===== src/rtl/rtdf_pkg.sv =====
// rtdf_pkg: shared definitions for the sample unpacker.
//   WORD_W  - width of one word from the packet source (16)
//   ACC_W   - width of the bit accumulator (32, room for two words)
//   FILL_W  - width of the accumulator fill count (holds 0..32)
//   rtdf_state_e - unpacker FSM state encoding
package rtdf_pkg;

  localparam int unsigned WORD_W = 16;
  localparam int unsigned ACC_W  = 32;
  localparam int unsigned FILL_W = 6;

  typedef enum logic [1:0] {
    ST_IDLE  = 2'd0,
    ST_FILL  = 2'd1,
    ST_RUN   = 2'd2,
    ST_STALL = 2'd3
  } rtdf_state_e;

endpackage


===== src/rtl/rtdf_bit_accumulator.sv =====
// rtdf_bit_accumulator: 32-bit LSB-first bit accumulator with fill count.
// Frames are taken from the bottom of the accumulator; new words are
// appended directly above the bits that remain after this cycle's frame.
//   i_clk, i_rst_n  - clock, asynchronous active-low reset
//   i_clear         - synchronous discard of all buffered bits
//   i_consume       - remove FRAME_BITS bits from the bottom this cycle
//   i_append        - append i_word above the remaining bits this cycle
//   i_word          - word to append
//   o_frame         - bottom FRAME_BITS bits (the next frame)
//   o_fill          - current number of buffered bits
//   o_fill_after    - fill minus bits consumed this cycle
//   o_fill_next     - fill after consume and append (next-cycle fill)
module rtdf_bit_accumulator
  import rtdf_pkg::*;
#(
  parameter int unsigned FRAME_BITS = 3
) (
  input  logic                  i_clk,
  input  logic                  i_rst_n,
  input  logic                  i_clear,
  input  logic                  i_consume,
  input  logic                  i_append,
  input  logic [WORD_W-1:0]     i_word,
  output logic [FRAME_BITS-1:0] o_frame,
  output logic [FILL_W-1:0]     o_fill,
  output logic [FILL_W-1:0]     o_fill_after,
  output logic [FILL_W-1:0]     o_fill_next
);

  localparam logic [FILL_W-1:0] FB_FILL   = FILL_W'(FRAME_BITS);
  localparam logic [FILL_W-1:0] WORD_FILL = FILL_W'(WORD_W);

  logic [ACC_W-1:0]  r_acc;
  logic [FILL_W-1:0] r_fill;
  logic [ACC_W-1:0]  w_acc_shift;
  logic [ACC_W-1:0]  w_acc_next;

  // Bits at or above r_fill are always zero, so appending is a plain OR.
  always_comb begin
    o_fill_after = r_fill - (i_consume ? FB_FILL : '0);
    o_fill_next  = o_fill_after + (i_append ? WORD_FILL : '0);
    w_acc_shift  = i_consume ? (r_acc >> FRAME_BITS) : r_acc;
    w_acc_next   = w_acc_shift | (i_append ? (ACC_W'(i_word) << o_fill_after) : '0);
  end

  always_ff @(posedge i_clk or negedge i_rst_n) begin
    if (!i_rst_n) begin
      r_acc  <= '0;
      r_fill <= '0;
    end else if (i_clear) begin
      r_acc  <= '0;
      r_fill <= '0;
    end else begin
      r_acc  <= w_acc_next;
      r_fill <= o_fill_next;
    end
  end

  assign o_frame = r_acc[FRAME_BITS-1:0];
  assign o_fill  = r_fill;

endmodule


===== src/rtl/rtdf_sample_unpacker.sv =====
// rtdf_sample_unpacker: unpacks a stream of 16-bit words into frames of
// NUM_CHANNELS x SAMPLE_WIDTH bits, LSB first, frames may straddle words.
// Optional watchdog: define RTDF_WATCHDOG_EN to flush the accumulator after
// WATCHDOG_LIMIT consecutive stall cycles (flush_req tied low otherwise).
//   clk_sample         - clock
//   reset_n            - asynchronous active-low reset
//   enable             - run when high; low returns to IDLE, drops buffered bits
//   packet_empty       - word source empty
//   packet_data        - word source data (first-word-fall-through)
//   packet_read        - combinational pop strobe for the word source
//   sample_valid       - registered, sample_data carries a new frame
//   sample_data        - frame, channel 0 in the least-significant bits
//   total_sample_count - frames emitted since reset (wrapping)
//   underrun_count     - stall cycles since reset (saturating)
//   flush_req          - one-cycle watchdog flush pulse
module rtdf_sample_unpacker
  import rtdf_pkg::*;
#(
  parameter int unsigned SAMPLE_WIDTH   = 3,
  parameter int unsigned NUM_CHANNELS   = 1,
  parameter int unsigned WATCHDOG_LIMIT = 4096
) (
  input  logic                                 clk_sample,
  input  logic                                 reset_n,
  input  logic                                 enable,
  input  logic                                 packet_empty,
  input  logic [15:0]                          packet_data,
  output logic                                 packet_read,
  output logic                                 sample_valid,
  output logic [SAMPLE_WIDTH*NUM_CHANNELS-1:0] sample_data,
  output logic [31:0]                          total_sample_count,
  output logic [15:0]                          underrun_count,
  output logic                                 flush_req
);

  localparam int unsigned       FRAME_BITS = SAMPLE_WIDTH * NUM_CHANNELS;
  localparam logic [FILL_W-1:0] FB_FILL    = FILL_W'(FRAME_BITS);
  localparam logic [FILL_W-1:0] WORD_FILL  = FILL_W'(WORD_W);

  if (SAMPLE_WIDTH == 0 || SAMPLE_WIDTH > 8 || NUM_CHANNELS == 0 || FRAME_BITS > 16 ||
      WATCHDOG_LIMIT < 2 || WATCHDOG_LIMIT > 65535) begin : g_param_check
    $error("rtdf_sample_unpacker: parameter out of range");
  end

  rtdf_state_e               r_state;
  logic                      r_valid;
  logic [FRAME_BITS-1:0]     r_data;
  logic [31:0]               r_total;
  logic [15:0]               r_under;

  logic                      w_active;
  logic                      w_emit;
  logic                      w_read;
  logic                      w_clear;
  logic                      w_flush_hit;
  logic [FRAME_BITS-1:0]     w_frame;
  logic [FILL_W-1:0]         w_fill;
  logic [FILL_W-1:0]         w_fill_after;
  logic [FILL_W-1:0]         w_fill_next;

  // A word is accepted only when the bits left after this cycle's frame
  // leave room for a whole word; consume and append share the cycle.
  always_comb begin
    w_active = enable && (r_state != ST_IDLE);
    w_emit   = w_active && (r_state == ST_RUN) && (w_fill >= FB_FILL);
    w_read   = w_active && !packet_empty && (w_fill_after <= WORD_FILL) && !w_flush_hit;
    w_clear  = !enable || (r_state == ST_IDLE) || w_flush_hit;
  end

  assign packet_read = w_read;

  rtdf_bit_accumulator #(
    .FRAME_BITS (FRAME_BITS)
  ) u_acc (
    .i_clk        (clk_sample),
    .i_rst_n      (reset_n),
    .i_clear      (w_clear),
    .i_consume    (w_emit),
    .i_append     (w_read),
    .i_word       (packet_data),
    .o_frame      (w_frame),
    .o_fill       (w_fill),
    .o_fill_after (w_fill_after),
    .o_fill_next  (w_fill_next)
  );

  always_ff @(posedge clk_sample or negedge reset_n) begin
    if (!reset_n) begin
      r_state <= ST_IDLE;
      r_valid <= 1'b0;
      r_data  <= '0;
      r_total <= '0;
      r_under <= '0;
    end else begin
      r_valid <= w_emit;
      if (w_emit) begin
        r_data  <= w_frame;
        r_total <= r_total + 32'd1;
      end
      if ((r_state == ST_STALL) && (r_under != '1)) begin
        r_under <= r_under + 16'd1;
      end
      if (!enable) begin
        r_state <= ST_IDLE;
      end else if (w_flush_hit) begin
        r_state <= ST_FILL;
      end else begin
        case (r_state)
          ST_IDLE:  r_state <= ST_FILL;
          ST_FILL:  r_state <= (w_fill_next >= FB_FILL) ? ST_RUN : ST_FILL;
          ST_RUN:   r_state <= (w_fill_next >= FB_FILL) ? ST_RUN : ST_STALL;
          ST_STALL: r_state <= (w_fill_next >= FB_FILL) ? ST_RUN : ST_STALL;
          default:  r_state <= ST_IDLE;
        endcase
      end
    end
  end

`ifdef RTDF_WATCHDOG_EN
  logic [15:0] r_wd;
  logic        r_flush;

  // The limit-th consecutive stall cycle triggers the flush; no word is
  // accepted in that cycle so nothing is lost to the clear.
  assign w_flush_hit = enable && (r_state == ST_STALL) && (r_wd == 16'(WATCHDOG_LIMIT - 1));

  always_ff @(posedge clk_sample or negedge reset_n) begin
    if (!reset_n) begin
      r_wd    <= '0;
      r_flush <= 1'b0;
    end else begin
      r_flush <= w_flush_hit;
      if (enable && (r_state == ST_STALL) && !w_flush_hit) begin
        r_wd <= r_wd + 16'd1;
      end else begin
        r_wd <= '0;
      end
    end
  end

  assign flush_req = r_flush;
`else
  assign w_flush_hit = 1'b0;
  assign flush_req   = 1'b0;
`endif

  assign sample_valid       = r_valid;
  assign sample_data        = r_data;
  assign total_sample_count = r_total;
  assign underrun_count     = r_under;

endmodule


===== config.mk =====
export PLATFORM = ihp-sg13g2
export DESIGN_NAME = rtdf_sample_unpacker
export DESIGN_NICKNAME = d
export VERILOG_FILES = /design/src/rtl/rtdf_pkg.sv /design/src/rtl/rtdf_bit_accumulator.sv /design/src/rtl/rtdf_sample_unpacker.sv
export SDC_FILE = /design/constraint.sdc
export NUM_CORES = 1
export LEC_CHECK = 0
export ABC_AREA = 0
export BUFFER_PORTS_ARGS = -buffer_cell sg13g2_buf_4
export CELL_PAD_IN_SITES_DETAIL_PLACEMENT = 1
export CELL_PAD_IN_SITES_GLOBAL_PLACEMENT = 2
export CORE_ASPECT_RATIO = 1.75
export CORE_MARGIN = 17
export CORE_UTILIZATION = 39
export DETAILED_ROUTE_END_ITERATION = 10
export GPL_ROUTABILITY_DRIVEN = 1
export PLACE_DENSITY = 0.84
export SLEW_MARGIN = 15
export SYNTH_ARGS = -nofsm -noshare
export SYNTH_HDL_FRONTEND = slang
export SYNTH_SLANG_ARGS = --single-unit

===== constraint.sdc =====
create_clock -name clk_sample -period 1.9 [get_ports clk_sample]
set_input_delay 0.38 -clock clk_sample [delete_from_list [all_inputs] [get_ports clk_sample]]
set_output_delay 0.38 -clock clk_sample [all_outputs]
set_load 0.02 [all_outputs]

===== ihp-sg13g2_excerpts/config.mk =====
# Excerpt of ihp-sg13g2/config.mk
# The design's config.mk overrides what is set with ?=.
export DONT_USE_CELLS += \
sg13g2_lgcp_1 \
sg13g2_sighold \
sg13g2_slgcp_1 \
sg13g2_dfrbp_2
export CORE_MARGIN ?= 17.5
export PLACE_DENSITY ?= 0.65
export MIN_ROUTING_LAYER    ?= Metal2
export MAX_ROUTING_LAYER    ?= Metal5

===== ihp-sg13g2_excerpts/tech.lef =====
# Excerpt of ihp-sg13g2/lef/sg13g2_tech.lef
LAYER Metal1
  TYPE ROUTING ;
  DIRECTION HORIZONTAL ;
  PITCH 0.42 ;
  WIDTH 0.16 ;
END Metal1
LAYER Metal2
  TYPE ROUTING ;
  DIRECTION VERTICAL ;
  PITCH 0.48 ;
  WIDTH 0.20 ;
END Metal2
LAYER Metal3
  TYPE ROUTING ;
  DIRECTION HORIZONTAL ;
  PITCH 0.42 ;
  WIDTH 0.20 ;
END Metal3
LAYER Metal4
  TYPE ROUTING ;
  DIRECTION VERTICAL ;
  PITCH 0.48 ;
  WIDTH 0.20 ;
END Metal4
LAYER Metal5
  TYPE ROUTING ;
  DIRECTION HORIZONTAL ;
  PITCH 0.42 ;
  WIDTH 0.20 ;
END Metal5
# Excerpt of ihp-sg13g2/lef/sg13g2_stdcell.lef
SITE CoreSite
  CLASS CORE ;
  SIZE 0.48 BY 3.78 ;
END CoreSite

===== ihp-sg13g2_excerpts/setRC.tcl =====
# Excerpt of ihp-sg13g2/setRC.tcl
# kohm/um and pF/um, for estimates until the routed wires are extracted.
set_layer_rc -layer Metal2 -resistance 2.53519E-03 -capacitance 1.69121E-04
set_layer_rc -layer Metal3 -resistance 1.54329E-03 -capacitance 1.82832E-04
set_layer_rc -layer Metal4 -resistance 6.31424E-04 -capacitance 1.66454E-04
set_layer_rc -layer Metal5 -resistance 6.84051E-04 -capacitance 8.57431E-05
set_wire_rc -signal -resistance 2.07259E-03 -capacitance 1.73072E-04
set_wire_rc -clock -resistance 2.48603E-03 -capacitance 1.44812E-04

===== ihp-sg13g2_excerpts/cells.lib =====
/* Parts of the Liberty data used for synthesis and timing (excerpt, values as in the source). It
   holds, for a selection of cell families, the type with the most total area after synthesis. It
   also covers part of the worst setup path after layout. Delay tables are given for some arcs of
   that path. Where several tables fit an arc's edges, the slowest sets its delay; tables that set
   no delay on this path are left out. Other cells, attributes and tables are omitted. */
/* ihp-sg13g2/lib/sg13g2_stdcell_typ_1p20V_25C.lib */
library (sg13g2_stdcell_typ_1p20V_25C) {
  delay_model : table_lookup;
  capacitive_load_unit (1,pf);
  leakage_power_unit : "1pW";
  time_unit : "1ns";
  voltage_unit : "1V";
  nom_temperature : 25;
  nom_voltage : 1.2;
  operating_conditions (sg13g2_stdcell_typ_1p20V_25C) {
    process : 1;
    temperature : 25;
    voltage : 1.2;
  }
  lu_table_template (TIMING_DELAY_7x7ds1) {
    variable_1 : input_net_transition;
    variable_2 : total_output_net_capacitance;
  }
  cell (sg13g2_dfrbpq_1) {
    area : 48.9888;
    cell_leakage_power : 510.516;
    pin (Q) {
      direction : "output";
      function : "IQ";
    }
    pin (CLK) {
      direction : "input";
      capacitance : 0.00276968;
    }
    pin (D) {
      direction : "input";
      capacitance : 0.00141962;
    }
    pin (RESET_B) {
      direction : "input";
      capacitance : 0.00508666;
    }
    ff (IQ,IQN) {
      clear : "RESET_B'";
      clocked_on : "CLK";
      next_state : "D";
    }
  }
  cell (sg13g2_mux2_1) {
    area : 18.144;
    cell_leakage_power : 246.339;
    pin (X) {
      direction : "output";
      function : "(!S*A0)+(S*A1)";
    }
    pin (A0) {
      direction : "input";
      capacitance : 0.00278055;
    }
    pin (A1) {
      direction : "input";
      capacitance : 0.00288461;
    }
    pin (S) {
      direction : "input";
      capacitance : 0.00505031;
    }
  }
  cell (sg13g2_nand4_1) {
    area : 10.8864;
    pin (Y) {
      direction : "output";
      function : "!(A*B*C*D)";
      timing () {
        related_pin : "B";
        timing_sense : negative_unate;
        timing_type : combinational;
        cell_fall (TIMING_DELAY_7x7ds1) {
          index_1 ("0.0186, 0.0966, 0.174, 0.3294, 0.6408, 1.263, 2.5074");
          index_2 ("0.001, 0.0234, 0.039, 0.0648, 0.108, 0.18, 0.3");
          values ( \
            "0.0712232, 0.249198, 0.371532, 0.573904, 0.912287, 1.4768, 2.41725", \
            "0.0971045, 0.281225, 0.404159, 0.607289, 0.945852, 1.51009, 2.45048", \
            "0.115536, 0.311595, 0.435433, 0.638403, 0.97753, 1.54208, 2.48256", \
            "0.142168, 0.366828, 0.495835, 0.701153, 1.0408, 1.60588, 2.54714", \
            "0.179651, 0.458491, 0.602686, 0.821321, 1.16821, 1.73442, 2.67545", \
            "0.235331, 0.597597, 0.774187, 1.02576, 1.4034, 1.98936, 2.93715", \
            "0.322433, 0.80121, 1.02814, 1.34115, 1.78887, 2.44142, 3.4374" \
          );
        }
      }
    }
    pin (A) {
      direction : "input";
      capacitance : 0.00287103;
    }
    pin (B) {
      direction : "input";
      capacitance : 0.00301034;
    }
    pin (C) {
      direction : "input";
      capacitance : 0.00302907;
    }
    pin (D) {
      direction : "input";
      capacitance : 0.00299934;
    }
  }
  cell (sg13g2_nor2_1) {
    area : 7.2576;
    cell_leakage_power : 82.9235;
    pin (Y) {
      direction : "output";
      function : "!(A+B)";
    }
    pin (A) {
      direction : "input";
      capacitance : 0.00304068;
    }
    pin (B) {
      direction : "input";
      capacitance : 0.00291906;
    }
  }
  cell (sg13g2_xnor2_1) {
    area : 14.5152;
    cell_leakage_power : 194.767;
    pin (Y) {
      direction : "output";
      function : "!(A^B)";
      timing () {
        related_pin : "B";
        timing_sense : positive_unate;
        timing_type : combinational;
        when : "A";
        cell_fall (TIMING_DELAY_7x7ds1) {
          index_1 ("0.0186, 0.0966, 0.174, 0.3294, 0.6408, 1.263, 2.5074");
          index_2 ("0.001, 0.0234, 0.039, 0.0648, 0.108, 0.18, 0.3");
          values ( \
            "0.0719399, 0.16319, 0.226812, 0.332832, 0.510714, 0.807499, 1.30246", \
            "0.103958, 0.197621, 0.261463, 0.36738, 0.544958, 0.841922, 1.3369", \
            "0.124748, 0.219568, 0.283388, 0.389361, 0.566959, 0.863857, 1.35867", \
            "0.154555, 0.252014, 0.315671, 0.421833, 0.598694, 0.895938, 1.39053", \
            "0.19492, 0.296388, 0.360298, 0.466335, 0.643191, 0.939194, 1.43381", \
            "0.244924, 0.354675, 0.419307, 0.524735, 0.701758, 0.997893, 1.49123", \
            "0.304219, 0.432399, 0.497355, 0.60497, 0.782212, 1.07803, 1.5721" \
          );
        }
      }
    }
    pin (A) {
      direction : "input";
      capacitance : 0.00562179;
    }
    pin (B) {
      direction : "input";
      capacitance : 0.00508831;
    }
  }
}

-- The excerpt's cells in the synthesized netlist
- cells by type (cell type ; count ; area (um^2)):
    dfrbpq_1 ; 92 ; 4507.0
    mux2_1 ; 44 ; 798.3
    xnor2_1 ; 36 ; 522.5
    nor2_1 ; 64 ; 464.5
    nand4_1 ; 12 ; 130.6
    types not in the excerpt (29) ; 416 ; 4052.5
    all cells ; 664 ; 10475.5

-- Worst setup path after layout, arc by arc
Extracted parasitics: loads include the wires, and delays are computed at the effective capacitance, not at the whole load.
- path type: register to register
- launch clock arrival: 0.2862 ns
- arcs (cell type ; pins ; transitions ; wire delay to the input (ns) ; slew at the input (ns) ; fanout ; load (pF) ; cell delay (ns) ; output arrival (ns)):
    dfrbpq_1 ; CLK -> Q ; rise -> rise ; 0.0000 ; 0.0275 ; 4 ; 0.0252 ; 0.2306 ; 0.5169
    and2_2 ; B -> X ; rise -> rise ; 0.0003 ; 0.1080 ; 5 ; 0.0245 ; 0.1639 ; 0.6811
    nand4_1 ; C -> Y ; rise -> fall ; 0.0004 ; 0.0665 ; 3 ; 0.0185 ; 0.2356 ; 0.9170
    nor4_2 ; C -> Y ; fall -> rise ; 0.0002 ; 0.2324 ; 2 ; 0.0077 ; 0.1830 ; 1.1002
    nand4_1 ; B -> Y ; rise -> fall ; 0.0001 ; 0.1452 ; 2 ; 0.0095 ; 0.1811 ; 1.2814
    buf_1 ; A -> X ; fall -> fall ; 0.0001 ; 0.1541 ; 1 ; 0.0105 ; 0.1246 ; 1.4061
    nor4_2 ; C -> Y ; fall -> rise ; 0.0002 ; 0.0444 ; 3 ; 0.0204 ; 0.2161 ; 1.6224
    nand4_1 ; D -> Y ; rise -> fall ; 0.0005 ; 0.2250 ; 1 ; 0.0122 ; 0.2309 ; 1.8538
    xnor2_1 ; B -> Y ; fall -> fall ; 0.0003 ; 0.1724 ; 1 ; 0.0056 ; 0.1439 ; 1.9980
- data arrival time: 1.9980 ns
- required time: 2.0613 ns
- slack: 0.0633 ns

==> metrics.txt <==
# TYPE chip_impl_metric gauge
chip_impl_info{name="worst_setup_path_start_kind",value="flop"} 1
chip_impl_info{name="final_common_cell",value="buf_1"} 1
chip_impl_metric{name="antenna_violating_nets_post_route",unit=""} 0
chip_impl_metric{name="crit_required",unit="ps"} 2060
chip_impl_metric{name="finalSetupViolCount",unit=""} 0
chip_impl_metric{name="post_drt_via_cell_ratio",unit=""} 6.64
chip_impl_info{name="worstHoldPathType",value="reg2reg"} 1
chip_impl_info{name="critical-path-slowest-cell",value="nand4_1"} 1
chip_impl_metric{name="skew",unit="ps"} 7.17
chip_impl_metric{name="timing.critical_path.buf_inv",unit=""} 1
chip_impl_metric{name="avgRoutedWirePerCell",unit="um"} 32.1
chip_impl_metric{name="ys_seq_area_share",unit="%"} 43.0
chip_impl_metric{name="chipHeight",unit="um"} 251
chip_impl_metric{name="fanout_violations",unit=""} 0
chip_impl_metric{name="antenna_diode_count",unit=""} 0
chip_impl_metric{name="slew_headroom",unit="%"} 88.8
chip_impl_metric{name="maximum_number_of_pins_on_one_net_before_global_route_repair",unit=""} 9
chip_impl_metric{name="mapped_cell_area",unit="sq um"} 10500
chip_impl_info{name="synth_comb_area_leader",value="simple AND/OR/NAND/NOR gates"} 1
chip_impl_metric{name="detail_route.wirelength",unit="um"} 28600
chip_impl_metric{name="cap_violations",unit=""} 0
chip_impl_metric{name="design.final.nets",unit=""} 909
chip_impl_metric{name="buffer_ports.inserted",unit=""} 72
chip_impl_metric{name="power-per-cell-area",unit="nW/um^2"} 370
chip_impl_metric{name="die_x",unit="um"} 158
chip_impl_metric{name="area_growth",unit="%"} 28.5
chip_impl_info{name="synthFlopType",value="dfrbpq_1"} 1
chip_impl_metric{name="wl_metal2",unit="um"} 17000
chip_impl_metric{name="slew_violations",unit=""} 0
chip_impl_info{name="status",value="finished, final reports clean"} 1
chip_impl_metric{name="fp.coreArea",unit="sq um"} 26100
chip_impl_info{name="clock_tree_from_tritoncts",value="built"} 1
chip_impl_info{name="classification_of_the_worst_setup_path",value="reg2reg"} 1
chip_impl_metric{name="final_cell_area",unit="sq um"} 13500
chip_impl_metric{name="post_synthesis_compound_gate_area_fraction",unit="%"} 13.5
chip_impl_metric{name="detail_route.first_pass.iterations",unit=""} 5
chip_impl_info{name="cpMostUsedCell",value="nand4_1"} 1
chip_impl_metric{name="number_of_antenna_violations_at_the_first_check_in_global_routing",unit=""} 0
chip_impl_metric{name="worst-endpoint-arrival",unit="ps"} 2000
chip_impl_metric{name="yosys.area_share.xor_xnor",unit="%"} 6.51
chip_impl_metric{name="timing.final.hold_violations",unit=""} 0
chip_impl_metric{name="cts_sink_count",unit=""} 92
chip_impl_metric{name="synth.area.mux_share",unit="%"} 7.62
chip_impl_metric{name="synth.yosys.warnings",unit=""} 1
chip_impl_metric{name="timing.fmax",unit="GHz"} 0.544
chip_impl_metric{name="clkLatencyLatePin",unit="ps"} 290
chip_impl_info{name="cp-end-kind",value="flop"} 1
chip_impl_metric{name="globalRouteOverflowTotal",unit=""} 0
chip_impl_metric{name="grt_pass1_vias",unit=""} 5887
chip_impl_metric{name="power.static_leakage",unit="uW"} 0.788
chip_impl_metric{name="min_period",unit="ps"} 1840
chip_impl_metric{name="floorplan.tapcells",unit=""} 0
chip_impl_metric{name="worst-slew-pin-transition",unit="ps"} 280
chip_impl_info{name="clk_root_buffer_cell",value="buf_8"} 1
chip_impl_metric{name="irDropWorstVdd",unit="mV"} 10.1
chip_impl_metric{name="wl_metal3",unit="um"} 9810
chip_impl_metric{name="cts_buffers",unit=""} 25
chip_impl_metric{name="dr_iter_0_viols",unit=""} 430
chip_impl_metric{name="via_total_after_detailed_routing",unit=""} 5917
chip_impl_metric{name="clk_path_buf_depth",unit=""} 3
chip_impl_metric{name="global_route.usage.total",unit="%"} 9.74
chip_impl_metric{name="fraction_of_final_layout_cells_sized_beyond_drive_strength_1",unit="%"} 18.1
chip_impl_metric{name="dieArea",unit="sq um"} 39600
chip_impl_metric{name="initial_standard_cell_utilization_of_the_core",unit="%"} 40.1
chip_impl_metric{name="timing.critical_path.fanout_max",unit=""} 5
chip_impl_metric{name="routed-wl-metal4",unit="um"} 1860
chip_impl_metric{name="dp_hpwl",unit="um"} 23100
chip_impl_metric{name="utilization",unit="%"} 51.5
chip_impl_metric{name="slowest_delay",unit="ps"} 240
chip_impl_info{name="cells_traversed_along_the_worst_timing_path",value="and2_2, nand4_1, nor4_2, nand4_1, buf_1, nor4_2, nand4_1, xnor2_1"} 1
chip_impl_metric{name="wire_length_of_the_first_global_routing_pass",unit="um"} 43500
chip_impl_metric{name="syn_inst",unit=""} 664
chip_impl_metric{name="deepest_level_of_the_cts_h_tree",unit=""} 4
chip_impl_metric{name="min_period_over_period",unit="%"} 96.7
chip_impl_metric{name="ios",unit=""} 74
chip_impl_metric{name="ys_types",unit=""} 34
chip_impl_metric{name="clk_transition_reported_paths",unit="ps"} 30
chip_impl_metric{name="drt_drc_violations_left",unit=""} 0
chip_impl_metric{name="synth_area_per_cell",unit="sq um"} 15.8
chip_impl_metric{name="placed_cell_area",unit="sq um"} 12500
chip_impl_metric{name="globalplace.congestion",unit=""} 0.517
chip_impl_metric{name="synth.net_count",unit=""} 684
chip_impl_info{name="top_library_cells_by_usage_in_the_layout_fill_and_taps_aside",value="buf_1, dfrbpq_1, buf_4"} 1
chip_impl_info{name="worst_path_dominant_cell_family",value="simple AND/OR/NAND/NOR gates"} 1
chip_impl_metric{name="fraction_of_the_mapped_netlist_area_in_simple_logic_gates",unit="%"} 24.0
chip_impl_metric{name="postSynthRegisterBits",unit=""} 92
chip_impl_metric{name="number_of_cell_rows",unit=""} 56
-- worst paths after layout --
path	start	end	slack, ps	cells past startpoint
worst max register to register	total_sample_count[1]	total_sample_count[31]	60	8
worst min-delay path	total_sample_count[24]	total_sample_count[24]	290	1
min in group asynchronous	reset_n	underrun_count[6]	460	2
worst min register to register	total_sample_count[24]	total_sample_count[24]	290	1
max in group asynchronous	reset_n	u_acc.r_acc[22]	1030	3
worst max-delay path	total_sample_count[1]	total_sample_count[31]	60	8
-- what timing repair did --
item / 4_1_cts / 5_1_grt
gates cloned: 0 / 0
pin swaps: 0 / 9
endpoints found under the setup margin: 1 / 15
resized for setup: 0 / 12
setup buffers: 1 / 11
hold buffers: 0 / 0
-- state kept, by name, summed over array words and instances (netlist names) --
signal	count
underrun_count	16
sample_valid	1
r_state	2
u_acc.o_fill	6
u_acc.r_acc	32
total_sample_count	32
sample_data	3
-- routing by layer --
layer / up-vias / share of wire, % / track usage (%)
Metal5: - / 0.038 / 0
Metal4: 4 / 6.5 / 0.897
Metal2: 2838 / 59 / 28.5
Metal3: 209 / 34 / 11.3
Metal1: 2866 / - / -
-- Yosys cell counts (5+ instances only) --
master	number	area share [%]
xnor2_1	36	5.0
nand2b_1	21	1.8
inv_1	20	1.0
a22oi_1	22	2.3
mux2_1	44	7.6
nor2_1	64	4.4
and3_1	8	0.97
buf_2	17	1.5
buf_1	28	1.9
nor4_1	10	1.0
a221oi_1	24	3.3
or2_1	12	1.0
nor3_1	12	1.0
and2_1	25	2.2
dfrbpq_1	92	43
xor2_1	11	1.5
nand3b_1	7	0.85
nand4_1	12	1.2
a21oi_1	35	3.0
nand3_1	21	1.8
or3_1	5	0.61
nor2b_1	9	0.78
a21o_1	9	1.1
o21ai_1	42	3.6
nand2_1	57	3.9
-- area by class of cell --
cell class	count	area [sq um]
Clock inverter	4	21.8
Timing Repair Buffer	248	2620
Clock buffer	25	764
Multi-Input combinational cell	501	5430
Sequential cell	92	4510
Tie cell	1	7.26
Fill cell	1824	12700
Inverter	20	109
-- through the flow --
step / hold WS (ps) / setup slack (ps) / TNS [ps] / power [uW] / cells
finish: 294 / 63.3 / 0 / 4980 / 891
global route: 313 / -54.3 / -218 / 5110 / 891
CTS: 299 / 10.8 / 0 / 4990 / 881
detailed placement: 278 / -148 / -1330 / 3100 / 851
global placement: 273 / -62.0 / -336 / 3090 / 851
floorplan: 300 / 137 / 0 / 2900 / 664
-- cell families after synthesis --
group / after synthesis
XOR/XNOR: 47
flip-flops: 92
AO/OA/AOI/OAI: 133
other: 1
AND/OR/NAND/NOR: 277
multiplexers: 44
buffers and inverters: 70
-- power by group --
part           switching [uW]  internal [uW]  total, uW
clock network             616           1270       1890
registers                35.8           2680       2720
logic                     209            164        374
total                     862           4120       4980
Note: power is estimated with default switching activity, not from simulation.
